===== config.mk =====
export PLATFORM = asap7
export DESIGN_NAME = riscv_alu_src_ctrl
export DESIGN_NICKNAME = d
export VERILOG_FILES = /design/src/rtl/riscv_alu_src_ctrl_pkg.sv /design/src/rtl/riscv_alu_src_ctrl_decode.sv /design/src/rtl/riscv_alu_src_ctrl.sv
export SDC_FILE = /design/constraint.sdc
export NUM_CORES = 1
export LEC_CHECK = 0
export ABC_AREA = 1
export BUFFER_PORTS_ARGS = -buffer_cell BUFx2_ASAP7_75t_R
export CAP_MARGIN = 20
export CORE_UTILIZATION = 45
export CORNER = TC
export CTS_BUF_LIST = BUFx2_ASAP7_75t_R
export CTS_CLUSTER_DIAMETER = 50
export DETAILED_ROUTE_END_ITERATION = 8
export GPL_TIMING_DRIVEN = 0
export PLACE_DENSITY = 0.67
export SETUP_SLACK_MARGIN = 15.0
export SYNTH_ARGS = -nofsm -noshare
export SYNTH_HDL_FRONTEND = slang
export SYNTH_SLANG_ARGS = --single-unit
export TNS_END_PERCENT = 20

===== constraint.sdc =====
# times in ps, capacitances in fF
create_clock -name clk -period 580 [get_ports clk]
set_input_delay 145 -clock clk [delete_from_list [all_inputs] [get_ports clk]]
set_output_delay 145 -clock clk [all_outputs]
set_load 3 [all_outputs]

===== src/rtl/riscv_alu_src_ctrl_pkg.sv =====
// Shared ALU operand-source codes, RV32 opcodes, controller FSM states and the decode record.
package riscv_alu_src_ctrl_pkg;

  typedef enum logic [2:0] {
    SRC_REG     = 3'd0,
    SRC_IMM     = 3'd1,
    SRC_SHAMT   = 3'd2,
    SRC_PC      = 3'd3,
    SRC_PC_NEXT = 3'd4,
    SRC_CSR     = 3'd5,
    SRC_NULL    = 3'd6
  } alu_src_e;

  localparam logic [6:0] OPC_OP     = 7'b0110011;
  localparam logic [6:0] OPC_BRANCH = 7'b1100011;
  localparam logic [6:0] OPC_OP_IMM = 7'b0010011;
  localparam logic [6:0] OPC_LOAD   = 7'b0000011;
  localparam logic [6:0] OPC_STORE  = 7'b0100011;
  localparam logic [6:0] OPC_LUI    = 7'b0110111;
  localparam logic [6:0] OPC_AUIPC  = 7'b0010111;
  localparam logic [6:0] OPC_JAL    = 7'b1101111;
  localparam logic [6:0] OPC_JALR   = 7'b1100111;
  localparam logic [6:0] OPC_SYSTEM = 7'b1110011;

  typedef enum logic [1:0] {
    ST_EMPTY = 2'd0,
    ST_BEAT0 = 2'd1,
    ST_BEAT1 = 2'd2
  } state_e;

  // Selects for both beats; a1/b1 only matter when two_beat is set.
  typedef struct packed {
    alu_src_e src_a0;
    alu_src_e src_b0;
    alu_src_e src_a1;
    alu_src_e src_b1;
    logic     two_beat;
    logic     illegal;
  } dec_t;

  localparam dec_t DEC_RESET = '{SRC_NULL, SRC_NULL, SRC_NULL, SRC_NULL, 1'b0, 1'b0};

endpackage


===== src/rtl/riscv_alu_src_ctrl_decode.sv =====
// Combinational opcode/funct3 -> operand-select decode for both execute beats.
// Zero latency; no handshake, the caller registers the result on accept.
module riscv_alu_src_decode
  import riscv_alu_src_ctrl_pkg::*;
(
  input  logic [6:0] opcode,
  input  logic [2:0] funct3,
  output dec_t       dec
);

  always_comb begin
    dec = DEC_RESET;
    unique case (opcode)
      OPC_OP, OPC_BRANCH: begin
        dec.src_a0 = SRC_REG;
        dec.src_b0 = SRC_REG;
      end
      OPC_OP_IMM: begin
        dec.src_a0 = SRC_REG;
        dec.src_b0 = (funct3 == 3'b001 || funct3 == 3'b101) ? SRC_SHAMT : SRC_IMM;
      end
      OPC_LOAD, OPC_STORE: begin
        dec.src_a0 = SRC_REG;
        dec.src_b0 = SRC_IMM;
      end
      OPC_LUI: begin
        dec.src_a0 = SRC_NULL;
        dec.src_b0 = SRC_IMM;
      end
      OPC_AUIPC: begin
        dec.src_a0 = SRC_PC;
        dec.src_b0 = SRC_IMM;
      end
      OPC_JAL, OPC_JALR: begin
        dec.src_a0 = SRC_PC_NEXT;
        dec.src_b0 = SRC_NULL;
      end
      OPC_SYSTEM: begin
        if (funct3 != 3'b000) begin
          // CSR read then modify: rs1 or zimm feeds the second beat.
          dec.two_beat = 1'b1;
          dec.src_a0   = SRC_CSR;
          dec.src_b0   = SRC_NULL;
          dec.src_a1   = SRC_CSR;
          dec.src_b1   = funct3[2] ? SRC_IMM : SRC_REG;
        end
      end
      default: dec.illegal = 1'b1;
    endcase
  end

endmodule


===== src/rtl/riscv_alu_src_ctrl.sv =====
// Decode-to-execute operand-select stage; out_valid one cycle after accept, CSR ops take two beats.
// Backpressure: outputs hold while out_ready is low; in_ready combinationally follows out_ready on the last beat.
module riscv_alu_src_ctrl
  import riscv_alu_src_ctrl_pkg::*;
#(
  parameter int XLEN = 32
)
(
  input  logic            clk,
  input  logic            rst,
  input  logic            flush,
  input  logic            in_valid,
  output logic            in_ready,
  input  logic [XLEN-1:0] in_instr,
  input  logic [XLEN-1:0] in_pc,
  output logic            out_valid,
  input  logic            out_ready,
  output logic [XLEN-1:0] out_instr,
  output logic [XLEN-1:0] out_pc,
  output logic [2:0]      out_src_a,
  output logic [2:0]      out_src_b,
  output logic            out_beat,
  output logic            out_last,
  output logic            out_illegal
);

  state_e          state_q, state_d;
  logic [XLEN-1:0] instr_q, pc_q;
  dec_t            dec_q, dec_d;
  logic            accept;

  riscv_alu_src_decode u_decode (
    .opcode (in_instr[6:0]),
    .funct3 (in_instr[14:12]),
    .dec    (dec_d)
  );

  assign out_valid   = (state_q != ST_EMPTY);
  assign out_beat    = (state_q == ST_BEAT1);
  assign out_last    = (state_q == ST_BEAT1) || (state_q == ST_BEAT0 && !dec_q.two_beat);
  assign out_illegal = dec_q.illegal;
  assign out_src_a   = out_beat ? dec_q.src_a1 : dec_q.src_a0;
  assign out_src_b   = out_beat ? dec_q.src_b1 : dec_q.src_b0;
  assign out_instr   = instr_q;
  assign out_pc      = pc_q;

  // A redirect kills the held beat and refuses any new instruction that cycle.
  assign in_ready = !flush && ((state_q == ST_EMPTY) || (out_ready && out_last));
  assign accept   = in_valid && in_ready;

  always_comb begin
    state_d = state_q;
    if (flush) begin
      state_d = ST_EMPTY;
    end else begin
      unique case (state_q)
        ST_EMPTY: if (accept) state_d = ST_BEAT0;
        ST_BEAT0: begin
          if (out_ready) begin
            if (dec_q.two_beat) state_d = ST_BEAT1;
            else if (accept)    state_d = ST_BEAT0;
            else                state_d = ST_EMPTY;
          end
        end
        ST_BEAT1: if (out_ready) state_d = accept ? ST_BEAT0 : ST_EMPTY;
        default:  state_d = ST_EMPTY;
      endcase
    end
  end

  always_ff @(posedge clk or posedge rst) begin
    if (rst) begin
      state_q <= ST_EMPTY;
      instr_q <= '0;
      pc_q    <= '0;
      dec_q   <= DEC_RESET;
    end else begin
      state_q <= state_d;
      if (accept) begin
        instr_q <= in_instr;
        pc_q    <= in_pc;
        dec_q   <= dec_d;
      end
    end
  end

endmodule


# Word-level counts from Yosys, hierarchy flattened
# Index checks and enable logic that the tools add are counted.
dict set report classes {
  reduce_logical 17
  n_div 0
  n_mul 0
  order_cmp 0
  shift 0
  n_mux 15
  addsub 0
  eq_ne 17
  n_bitwise 0
}
# operator n
set ops {}
lappend ops {{6-bit case mux with 7 select lines} 1}
lappend ops {{7-bit == test, second input constant} 4}
lappend ops {{7-bit by 6-bit == test with 1-bit output, second input constant} 3}
lappend ops {{7-bit by 5-bit == test with 1-bit output, second input constant} 2}
lappend ops {{12-bit two-way mux} 1}
lappend ops {{2-bit two-way mux} 6}
lappend ops {{10-bit OR reduction} 1}
lappend ops {{3-bit inequality test, second input constant} 3}
lappend ops {{7-bit by 2-bit == test with 1-bit output, second input constant} 1}
lappend ops {{7-bit two-way mux} 1}
lappend ops {{3-bit two-way mux} 2}
lappend ops {{2-bit case mux with 3 select lines} 1}
lappend ops {{2-bit OR reduction} 3}
lappend ops {{1-bit logical AND} 4}
lappend ops {{3-bit by 1-bit == test with 1-bit output, second input constant} 1}
lappend ops {{3-bit == test, second input constant} 1}
lappend ops {{1-bit logical OR} 3}
lappend ops {{1-bit two-way mux} 3}
lappend ops {{3-bit AND reduction} 1}
lappend ops {{3-bit nonzero test} 1}
lappend ops {{2-bit by 1-bit == test with 1-bit output, second input constant} 1}
lappend ops {{2-bit == test, second input constant} 1}
lappend ops {{1-bit logical NOT} 2}
lappend ops {{2-bit logical NOT} 1}
lappend ops {{2-bit nonzero test} 1}
dict set report word_totals {
  out_inout_bits 75
  reg_bits 80
  input_bits 69
  elab_cells 58
  latchBits 0
  mem_bits_rw 0
  romBits 0
  memories 0
}

# Logic depth before layout (Yosys ltp)
# Gate-level depths: netlist of the first run.
dict set report logic_depth {
  depth_word 12
  depth_mapped 10
}

# Hierarchy
# From an unflattened synthesis of the first run, not the netlist that was laid out.
dict set report unflattened {
  hier_cells 517
  area_unflattened_um2 75.437
}
# module instances cells_each area_each_um2 seq_area_each_um2
set by_module_without_submodules {}
lappend by_module_without_submodules {riscv_alu_src_ctrl 1 465 70.611 30.326}
lappend by_module_without_submodules {riscv_alu_src_decode 1 52 4.826 0.000}

# Worst setup path before layout of the first run
# Ideal clock, no wire load.
dict set report synth_path {
  kind {input-to-output}
  start {input port out_ready}
  end {output port in_ready}
  path_buffers 2
  t_arrival_ps 281.0
  stages 6
  path_slack_ps 154.0
  required_time_ps 435.0
  path_cell_list {INVx1 AOI21x1 OAI21x1 BUFx6f BUFx2 INVx1}
}
dict set report synth_via {
  elab_chain_cells 3
}
# element line_no
set synth_rtl {}
lappend synth_rtl {{start, declared} riscv_alu_src_ctrl.sv:17} ;# input logic out_ready,
lappend synth_rtl {{1-bit logical AND} riscv_alu_src_ctrl.sv:48} ;# assign in_ready = !flush && ((state_q == ST_EMPTY) || (out_ready && out_last));
lappend synth_rtl {{1-bit logical OR} riscv_alu_src_ctrl.sv:48}
lappend synth_rtl {{1-bit logical AND} riscv_alu_src_ctrl.sv:48}
lappend synth_rtl {{end, declared} riscv_alu_src_ctrl.sv:13} ;# output logic in_ready,
# Every way passes these cells.

# Worst setup path after layout of the first run
dict set report layout_path {
  start {register state_q[0]}
  end {output port in_ready}
}
dict set report layout_via {
  elab_chain_cells 6
  elab_cells_between_ends 8
}
# element line_no
set layout_rtl {}
lappend layout_rtl {{start, declared} riscv_alu_src_ctrl.sv:27} ;# state_e state_q, state_d;
lappend layout_rtl {{start signal, assigned} riscv_alu_src_ctrl.sv:78} ;# state_q <= state_d;
lappend layout_rtl {{2-bit by 1-bit == test with 1-bit output} riscv_alu_src_ctrl.sv:40} ;# assign out_last = (state_q == ST_BEAT1) || (state_q == ST_BEAT0 && !dec_q.two_beat);
lappend layout_rtl {{1-bit logical AND} riscv_alu_src_ctrl.sv:40}
lappend layout_rtl {{1-bit logical OR} riscv_alu_src_ctrl.sv:40}
lappend layout_rtl {{1-bit logical AND} riscv_alu_src_ctrl.sv:48}
lappend layout_rtl {{1-bit logical OR (*)} riscv_alu_src_ctrl.sv:48}
lappend layout_rtl {{1-bit logical AND (*)} riscv_alu_src_ctrl.sv:48}
# Mark *: on every way between the ends. The rest lies on a longest branch, timed or not.

==> results of run 1 <==
-- power groups by stage --
stage | sequential, mW | combinational [mW] | clock (mW)
floorplan | 0.190 | 0.133 | 0
global placement | 0.192 | 0.188 | 0
detailed placement | 0.191 | 0.190 | 0
CTS | 0.186 | 0.191 | 0.0772
global route | 0.187 | 0.200 | 0.0822
finish | 0.186 | 0.189 | 0.0756
-- cells by family after synthesis --
| group | after synthesis | synth area share |
|---|---|---|
| AOI/OAI and AO/OA | 33 | 0.0568 |
| buffers and inverters | 118 | 0.100 |
| DFF | 76 | 0.445 |
| other | 1 | 0.000676 |
| and+or+nand+nor | 236 | 0.397 |
-- sequential cells by signal (all words and copies together) (netlist names) --
name and cells:
dec_q 9, out_illegal 1, out_instr 32, out_pc 32, state_q 2
-- per-layer routing --
metal,part of all wire,up-vias,wire length (µm),GRT usage
M5,0.064,0,83,0.0414
M6,0,0,0,0
M3,0.45,227,583,0.157
M4,0.10,92,134,0.0360
M2,0.38,2341,494,0.181
M7,0,-,0,0
M1,-,1772,-,-
-- cells in the final DEF (no fill, tap or decap) --
| master | netlist | routed |
|---|---|---|
| NOR2x2 | 1 | 1 |
| INVx3 | 0 | 3 |
| AOI21x1 | 4 | 4 |
| NAND2x1 | 11 | 11 |
| BUFx3 | 4 | 4 |
| TIEHIx1 | 1 | 76 |
| OR2x2 | 1 | 1 |
| DFFASRHQNx1 | 76 | 76 |
| AND4x1 | 2 | 2 |
| OR3x1 | 1 | 1 |
| BUFx4 | 1 | 1 |
| BUFx2 | 14 | 165 |
| INVx5 | 1 | 1 |
| NOR3x1 | 65 | 65 |
| INVx1 | 90 | 89 |
| BUFx24 | 0 | 1 |
| NOR2x1 | 141 | 141 |
| AO21x1 | 7 | 7 |
| AND3x1 | 7 | 7 |
| BUFx6f | 6 | 6 |
| OR4x1 | 1 | 1 |
| AOI22x1 | 1 | 1 |
| INVx2 | 2 | 6 |
| OAI21x1 | 21 | 21 |
| NAND3x1 | 3 | 3 |
| AND2x2 | 3 | 3 |
-- final cells by class --
type	count	area share
multi-input combinational	269	0.356
clock buffer	10	0.00884
inverter	93	0.0508
buffer	25	0.0285
sequential	76	0.349
clock inverter	6	0.00460
tie	76	0.0403
tap	88	0.0311
timing repair buffer	142	0.130
-- worst paths after layout --
path	from	endpoint	slack, ps	cells after the start
max	state_q[0]	in_ready	55	9
min	dec_q[12]	dec_q[12]	63	3
max reg2reg	state_q[0]	out_pc[28]	253	9
min in group asynchronous	rst	out_instr[15]	92	2
min reg2reg	dec_q[12]	dec_q[12]	63	3
max in group asynchronous	rst	dec_q[9]	378	3
-- per-stage QoR --
stage                     hold slack [ps]  utilization
after CTS                            62.9        0.581
after global routing                 66.8        0.581
after global placement               65.2        0.570
after detailed placement             65.8        0.574
after floorplan                      63.9            -
final                                62.6        0.581
-- critical path, delay by kind of cell, from the launching register on --
family | cells | cell delay [ps]
DFF | 1 | 84
buffers and inverters | 6 | 161
and+or+nand+nor | 1 | 23
AOI/OAI and AO/OA | 2 | 41
==> flow_metrics.env, run 1 <==
export IMPL_wire_per_inst_um=1.65
export IMPL_cp_slowest_cell="DFFASRHQNx1"
export IMPL_final_hold_violation_count=0
export IMPL_crit_path_max_fanout=10
export IMPL_pre_cts_ws_ps=102
export IMPL_num_vias=4432
export IMPL_report_final_slew_viol_count=0
export IMPL_ys_flop_type="DFFASRHQNx1"
export IMPL_cts_root_buf="BUFx2"
export IMPL_fin_tns_setup_ps=0
export IMPL_yosys_warnings=1
export IMPL_avgSynthCellArea_um2=0.140
export IMPL_htreeDepth=3
export IMPL_die_h_um=14.0
export IMPL_fmax_mhz=1910
export IMPL_power_switching_mw=0.186
export IMPL_fin_worst_skew_ps=6.38
export IMPL_endpoint_kind="output port"
export IMPL_seqPwrFrac=0.412
export IMPL_track_usage=0.0840
export IMPL_vias_per_cell=5.65
export IMPL_grt_pass1_vias=4584
export IMPL_maxCapViolCount=0
export IMPL_p_clk_frac=0.168
export IMPL_drc=0
export IMPL_rsz0062_at_grt="no"
export IMPL_dieArea_um2=196
export IMPL_max_slew_margin=0.683
export IMPL_power_leakage_nw=49.7
export IMPL_final_layout_size_suffix_gt1_frac=0.275
export IMPL_placed_cell_area_um2=81.3
export IMPL_synthDistinctLibCells=24
export IMPL_cpPeakStageDelay_ps=84
export IMPL_hold_buffers=0
export IMPL_finalCriticalPeriod_ps=525
export IMPL_critPathKind="flip-flop to output port"
export IMPL_final_cell_count_no_fill=785
export IMPL_antenna_cells=0
export IMPL_worstPathArrival_ps=380
export IMPL_cts_resized=0
export IMPL_overflow=0
export IMPL_dp_cells=769
export IMPL_num_rows=44
export IMPL_cts_buffers=9
export IMPL_p_int_mw=0.265
export IMPL_postRouteAntennaNets=0
export IMPL_irDropWorstVdd_mv=1.18
export IMPL_ys_top_cells_by_count="NOR2x1, INVx1, DFFASRHQNx1, NOR3x1, OAI21x1"
export IMPL_fin_area_um2=82.4
export IMPL_swShare=0.412
export IMPL_hp_class="flip-flop to flip-flop"
export IMPL_portBuffers=141
export IMPL_cts_buffer_depth=2
export IMPL_layout_setup_ws_ps=55.3
export IMPL_yosys_register_bits=76
export IMPL_seq_area_um2=28.8
export IMPL_die_w_um=14.0
export IMPL_startpoint_type="flip-flop"
export IMPL_tightest_slew_ps=101
export IMPL_synth_most_common_cell="NOR2x1"
export IMPL_start_util=0.457
export IMPL_cts_setup_buffers=0
export IMPL_nFillCells=818
export IMPL_synth_top_area_cell="DFFASRHQNx1"
export IMPL_drt_first_pass_iters=4
export IMPL_dr_first_iter_drc_count=39
export IMPL_wl_um=1300
export IMPL_design_core_area_um2=142
export IMPL_ios=144
export IMPL_grt_max_degree=45
export IMPL_required_ps=435
export IMPL_multi_input_area_um2=29.4
export IMPL_final_nets=761
export IMPL_finalPower_mw=0.451
export IMPL_async_reset_ff_frac=1.00
export IMPL_clock_latency_ps=67
export IMPL_outcome="finished clean"
export IMPL_synth_area_um2=64.7
export IMPL_syn2layout_area_growth_pct=27.3
export IMPL_gp_congestion=0.564
export IMPL_netlist_instances=464
export IMPL_final_setup_viol_count=0
export IMPL_cts_tree="built"
export IMPL_clk_pin_slew_ps=38
export IMPL_comb_power_share=0.420
export IMPL_grt_pass1_wl_um=2120
export IMPL_pwr_density_cell_nw_per_um2=5470
export IMPL_synthTopCellsByArea="DFFASRHQNx1, NOR2x1, NOR3x1"
export IMPL_synth_top_area_share=0.445
export IMPL_cts_sinks=76
export IMPL_fin_crit_sh=0.905
export IMPL_crit_chain="INVx2 -> NOR2x2 -> INVx2 -> AOI21x1 -> OAI21x1 -> BUFx6f -> BUFx2 -> INVx1 -> BUFx2"
export IMPL_dpl_hpwl_um=996
export IMPL_ys_seq_area_frac=0.445
No activity file was read; power rests on OpenSTA's default activity.
==> inputs of run 2 (changes only) <==
--- a/config.mk
+++ b/config.mk
@@ -14,7 +14,7 @@
 export CTS_CLUSTER_DIAMETER = 50
 export DETAILED_ROUTE_END_ITERATION = 8
 export GPL_TIMING_DRIVEN = 0
-export PLACE_DENSITY = 0.67
+export PLACE_DENSITY = 0.8
 export SETUP_SLACK_MARGIN = 15.0
 export SYNTH_ARGS = -nofsm -noshare
 export SYNTH_HDL_FRONTEND = slang
==> run 2 against run 1 <==
- sequential share of layout area shrank 0.074 points
- register-to-register slack worse by 6 ps
- total power fell by 0.33%
- worst setup slack lost 3.7 ps
- clock-buffer cell count shrank 1
- critical path depth did not move
- largest cell class unchanged
- largest power group unchanged
==> flow_metrics.env, run 2 (synthesis gave the netlist of run 1 again) <==
export IMPL_crit_path_max_fanout=10
export IMPL_cts_tree="built"
export IMPL_critPathKind="flip-flop to output port"
export IMPL_dpl_hpwl_um=1030
export IMPL_wl_um=1310
export IMPL_whs_ps=62.7
export IMPL_clock_latency_ps=66
export IMPL_report_final_slew_viol_count=0
export IMPL_layout_setup_ws_ps=51.6
export IMPL_seqPwrFrac=0.414
export IMPL_swShare=0.413
export IMPL_start_util=0.457
export IMPL_power_leakage_nw=50.0
export IMPL_syn2layout_area_growth_pct=27.6
export IMPL_fin_crit_sh=0.911
export IMPL_fin_worst_skew_ps=6.26
export IMPL_hold_buffers=0
export IMPL_overflow=0
export IMPL_wire_per_inst_um=1.67
export IMPL_drc=0
export IMPL_final_layout_size_suffix_gt1_frac=0.277
export IMPL_portBuffers=141
export IMPL_cts_root_buf="BUFx2"
export IMPL_irDropWorstVdd_mv=1.33
export IMPL_final_cell_mix="BUFx2, NOR2x1, INVx1, DFFASRHQNx1, TIEHIx1"
export IMPL_cts_buffer_depth=2
export IMPL_final_common_cell="BUFx2"
export IMPL_grt_max_degree=30
export IMPL_gp_congestion=0.556
export IMPL_clk_pin_slew_ps=39
export IMPL_die_h_um=14.0
export IMPL_startpoint_type="flip-flop"
export IMPL_post_route_util=0.583
export IMPL_rsz0062_at_grt="no"
export IMPL_required_ps=435
export IMPL_final_hold_violation_count=0
export IMPL_postRouteAntennaNets=0
export IMPL_drt_first_pass_iters=3
export IMPL_htreeDepth=3
export IMPL_maxCapViolCount=0
export IMPL_cts_sinks=76
export IMPL_endpoint_kind="output port"
export IMPL_track_usage=0.0840
export IMPL_max_slew_margin=0.671
export IMPL_fmax_mhz=1890
export IMPL_hp_class="flip-flop to flip-flop"
export IMPL_finalPower_mw=0.449
export IMPL_vias_per_cell=5.70
export IMPL_antenna_cells=0
export IMPL_cts_setup_buffers=0
export IMPL_outcome="finished clean"
export IMPL_grt_pass1_wl_um=2110
export IMPL_die_w_um=14.0
export IMPL_comb_power_share=0.422
export IMPL_cts_buffers=9
export IMPL_p_clk_frac=0.164
export IMPL_tightest_slew_ps=105
export IMPL_pre_cts_ws_ps=103
export IMPL_grt_pass1_vias=4518
export IMPL_ios=144
export IMPL_design_core_area_um2=142
export IMPL_num_rows=44
export IMPL_fin_tns_setup_ps=0
export IMPL_power_switching_mw=0.185
export IMPL_final_setup_viol_count=0
export IMPL_final_nets=762
export IMPL_cts_resized=0
export IMPL_worstPathArrival_ps=383
export IMPL_dr_first_iter_drc_count=77
export IMPL_p_int_mw=0.264
export IMPL_finalCriticalPeriod_ps=528
export IMPL_pwr_density_cell_nw_per_um2=5440
export IMPL_num_vias=4480
export IMPL_dieArea_um2=196
[run 2: area by class of cell]
class	count	area, µm²
fill	751	59.2
multi-input combinational	269	29.4
tap	88	2.57
clock buffer	9	0.656
timing repair buffer	143	10.9
inverter	93	4.17
clock inverter	7	0.437
buffer	25	2.35
sequential	76	28.8
tie	76	3.32
[run 2: worst paths after layout]
check,from,to,slack (ps),cells after the start
worst max-delay path,state_q[0],in_ready,52,9
worst min-delay path,out_instr[14],out_instr[14],63,3
worst max register to register,state_q[0],out_instr[1],247,9
worst min register to register,out_instr[14],out_instr[14],63,3
max in group asynchronous,rst,dec_q[9],384,3
min in group asynchronous,rst,out_instr[24],94,2
[run 2: stage by stage]
step / instance area (µm²) / std cells
after floorplan: 68.0 / 539
after global placement: 80.9 / 768
after detailed placement: 81.5 / 770
after CTS: 82.6 / 786
after global routing: 82.6 / 786
final: 82.6 / 786
[run 2: power groups by stage]
stage          Clock [mW]  Sequential (mW)  Combinational, mW
2_1_floorplan           0            0.190              0.133
3_3_place_gp            0            0.191              0.187
3_5_place_dp            0            0.191              0.190
4_1_cts            0.0757            0.186              0.192
5_1_grt            0.0802            0.187              0.200
6_report           0.0736            0.186              0.190
[run 2: worst max-delay path, cell delays in order, from the launching register on]
cell and delay [ps]:
DFFASRHQNx1 85, INVx2 27, NOR2x2 24, INVx2 24, AOI21x1 16, OAI21x1 26, BUFx6f 32, BUFx2 42
INVx1 14, BUFx2 25
[run 2: routing by layer]
layer	vias to the layer above	GRT usage	routed length [µm]
M2	2345	0.185	463
M6	0	0	0
M5	0	0.0323	61
M3	291	0.160	605
M1	1774	-	-
M4	70	0.0380	180
M7	-	0	0
==> inputs of run 3 (changes only) <==
--- a/config.mk
+++ b/config.mk
@@ -6,15 +6,15 @@
 export NUM_CORES = 1
 export LEC_CHECK = 0
 export ABC_AREA = 1
-export BUFFER_PORTS_ARGS = -buffer_cell BUFx2_ASAP7_75t_R
 export CAP_MARGIN = 20
 export CORE_UTILIZATION = 45
 export CORNER = TC
 export CTS_BUF_LIST = BUFx2_ASAP7_75t_R
 export CTS_CLUSTER_DIAMETER = 50
 export DETAILED_ROUTE_END_ITERATION = 8
+export DONT_BUFFER_PORTS = 1
 export GPL_TIMING_DRIVEN = 0
-export PLACE_DENSITY = 0.8
+export PLACE_DENSITY = 0.71
 export SETUP_SLACK_MARGIN = 15.0
 export SYNTH_ARGS = -nofsm -noshare
 export SYNTH_HDL_FRONTEND = slang
==> run 3 against run 2 <==
- register-to-register slack got worse by 2 ps
- largest power group is now sequential cells
- clock-buffer cell count rose by 2
- fmax is 1.7% higher
- worst setup slack improved by 8.7 ps
- sequential cell count unchanged
- wire length fell by 6.6%
- hold slack improved by 0.17 ps
- total power decreased by 9.7%
- first-iteration DRC count up 3.9%
- core utilization is 7.1 points lower
- clock power down 2%
- sequential power is essentially flat
==> flow_metrics.env, run 3 (synthesis gave the netlist of run 1 again) <==
export IMPL_track_usage=0.0787
export IMPL_rsz0062_at_grt="no"
export IMPL_crit_chain="INVx2 -> NOR2x2 -> INVx2 -> AOI21x1 -> OAI21x1 -> BUFx6f -> BUFx2 -> INVx1"
export IMPL_min_delay_start="dec_q[12]"
export IMPL_endpoint_kind="output port"
export IMPL_final_setup_viol_count=0
export IMPL_overflow=0
export IMPL_fin_tns_setup_ps=0
export IMPL_htreeDepth=3
export IMPL_cts_root_buf="BUFx2"
export IMPL_cpPeakStageDelay_ps=84
export IMPL_fmax_mhz=1920
export IMPL_wl_m3_um=536
export IMPL_max_slew_margin=0.769
export IMPL_num_rows=44
export IMPL_final_layout_size_suffix_gt1_frac=0.0934
export IMPL_tightest_slew_ps=73.9
export IMPL_hp_class="flip-flop to flip-flop"
export IMPL_cpMostUsedCell="INVx2"
export IMPL_startpoint_type="flip-flop"
export IMPL_clock_latency_ps=66
export IMPL_antenna_cells=0
export IMPL_irDropWorstVdd_mv=1.27
export IMPL_vias_per_cell=6.05
export IMPL_power_leakage_nw=40.1
export IMPL_cts_buffers=9
export IMPL_cts_resized=0
export IMPL_critPathKind="flip-flop to output port"
export IMPL_final_cell_mix="NOR2x1, INVx1, DFFASRHQNx1, TIEHIx1, NOR3x1"
export IMPL_cts_tree="built"
export IMPL_cp_buffers_inverters=5
export IMPL_fin_crit_sh=0.896
export IMPL_min_path_cells=3
export IMPL_rr_startpoint="state_q[0]"
export IMPL_grt_pass1_wl_um=1920
export IMPL_dpl_hpwl_um=961
export IMPL_clk_pin_slew_ps=36
export IMPL_dp_cells=630
export IMPL_design_core_area_um2=142
export IMPL_cp_slowest_cell="DFFASRHQNx1"
export IMPL_nFillCells=719
export IMPL_dieArea_um2=196
export IMPL_multi_input_area_um2=29.4
export IMPL_grt_util_m2=0.171
export IMPL_worstPathArrival_ps=375
export IMPL_num_vias=3901
export IMPL_finalCriticalPeriod_ps=520
export IMPL_seq_area_um2=28.8
export IMPL_grt_pass1_vias=3790
export IMPL_portBuffers=0
export IMPL_maxCapViolCount=0
export IMPL_hold_buffers=0
export IMPL_die_h_um=14.0
export IMPL_grt_m4_usage=0.0344
export IMPL_outcome="finished clean"
export IMPL_r2r_end="out_pc[16]"
export IMPL_final_nets=622
export IMPL_required_ps=435
export IMPL_drt_first_pass_iters=4
export IMPL_drc=0
export IMPL_final_cell_count_no_fill=645
export IMPL_final_common_cell="NOR2x1"
export IMPL_min_to="dec_q[12]"
export IMPL_reg2regPathDepth=9
export IMPL_path_depth=8
export IMPL_dr_first_iter_drc_count=80
export IMPL_report_final_slew_viol_count=0
export IMPL_ios=144
export IMPL_busiest_layer="M2"
export IMPL_postRouteAntennaNets=0
export IMPL_grt_max_degree=29
export IMPL_wl_m4_um=147
export IMPL_final_hold_violation_count=0
export IMPL_cts_sinks=76
export IMPL_start_util=0.457
export IMPL_m3_usage=0.144
export IMPL_wl_um=1230
export IMPL_gp_congestion=0.573
export IMPL_syn2layout_area_growth_pct=12.0
export IMPL_die_w_um=14.0
export IMPL_cts_setup_buffers=0
export IMPL_cp_top_family="buffers and inverters"
export IMPL_r2r_slack_ps=245
export IMPL_fin_worst_skew_ps=6.16
export IMPL_crit_path_max_fanout=10
export IMPL_whs_ps=62.9
export IMPL_wire_per_inst_um=1.90
export IMPL_cts_buffer_depth=2
export IMPL_pwr_density_cell_nw_per_um2=5600
export IMPL_wl_m2_um=440
[run 3: cell types whose count changed in the layout (fill, tap and decap cells not counted), sizes merged]
cell  previous run  this run
BUF            177        39
INV            100        97
[run 3: how the worst max path moves through the flow]
stage | slack (ps) | to | startpoint
floorplan | 138 | dec_q[10] | rst
global placement | 59 | dec_q[13] | rst
CTS | 54 | in_ready | state_q[0]
finish | 60 | in_ready | state_q[0]
global route | 39 | in_ready | state_q[0]
detailed placement | 137 | in_ready | state_q[0]
[run 3: power breakdown]
| part | internal [mW] | switching [mW] | total (mW) |
|---|---|---|---|
| registers | 0.177 | 0.00911 | 0.186 |
| clock network | 0.0206 | 0.0513 | 0.0720 |
| logic | 0.0381 | 0.110 | 0.148 |
| total | 0.235 | 0.170 | 0.406 |
[run 3: final cells by class]
type / instances / area share
multi-input combinational: 269 / 0.405
inverter: 93 / 0.0575
timing repair buffer: 3 / 0.0117
clock buffer: 11 / 0.0111
tie: 76 / 0.0459
sequential: 76 / 0.398
tap: 88 / 0.0354
buffer: 25 / 0.0324
clock inverter: 4 / 0.00322
[run 3: metal layers]
layer / share of wire / vias up
M7: 0 / -
M1: - / 1493
M6: 0 / 0
M2: 0.36 / 2033
M3: 0.44 / 282
M5: 0.082 / 2
M4: 0.12 / 91
[run 3: worst register-to-register path, delay by kind of cell (launching register included)]
kind	cells	stage delay, ps
and+or+nand+nor	3	68
buffers and inverters	4	123
DFF	1	84
AOI/OAI and AO/OA	2	41
[run 3: per-stage QoR]
stage / cell area (µm²) / total power, mW / setup WS (ps) / util
finish: 72.5 / 0.406 / 60.3 / 0.511
CTS: 72.5 / 0.410 / 54.3 / 0.511
global placement: 70.6 / 0.337 / 58.9 / 0.498
global route: 72.5 / 0.421 / 38.5 / 0.511
detailed placement: 71.4 / 0.339 / 137 / 0.504
floorplan: 68.0 / 0.324 / 138 / -
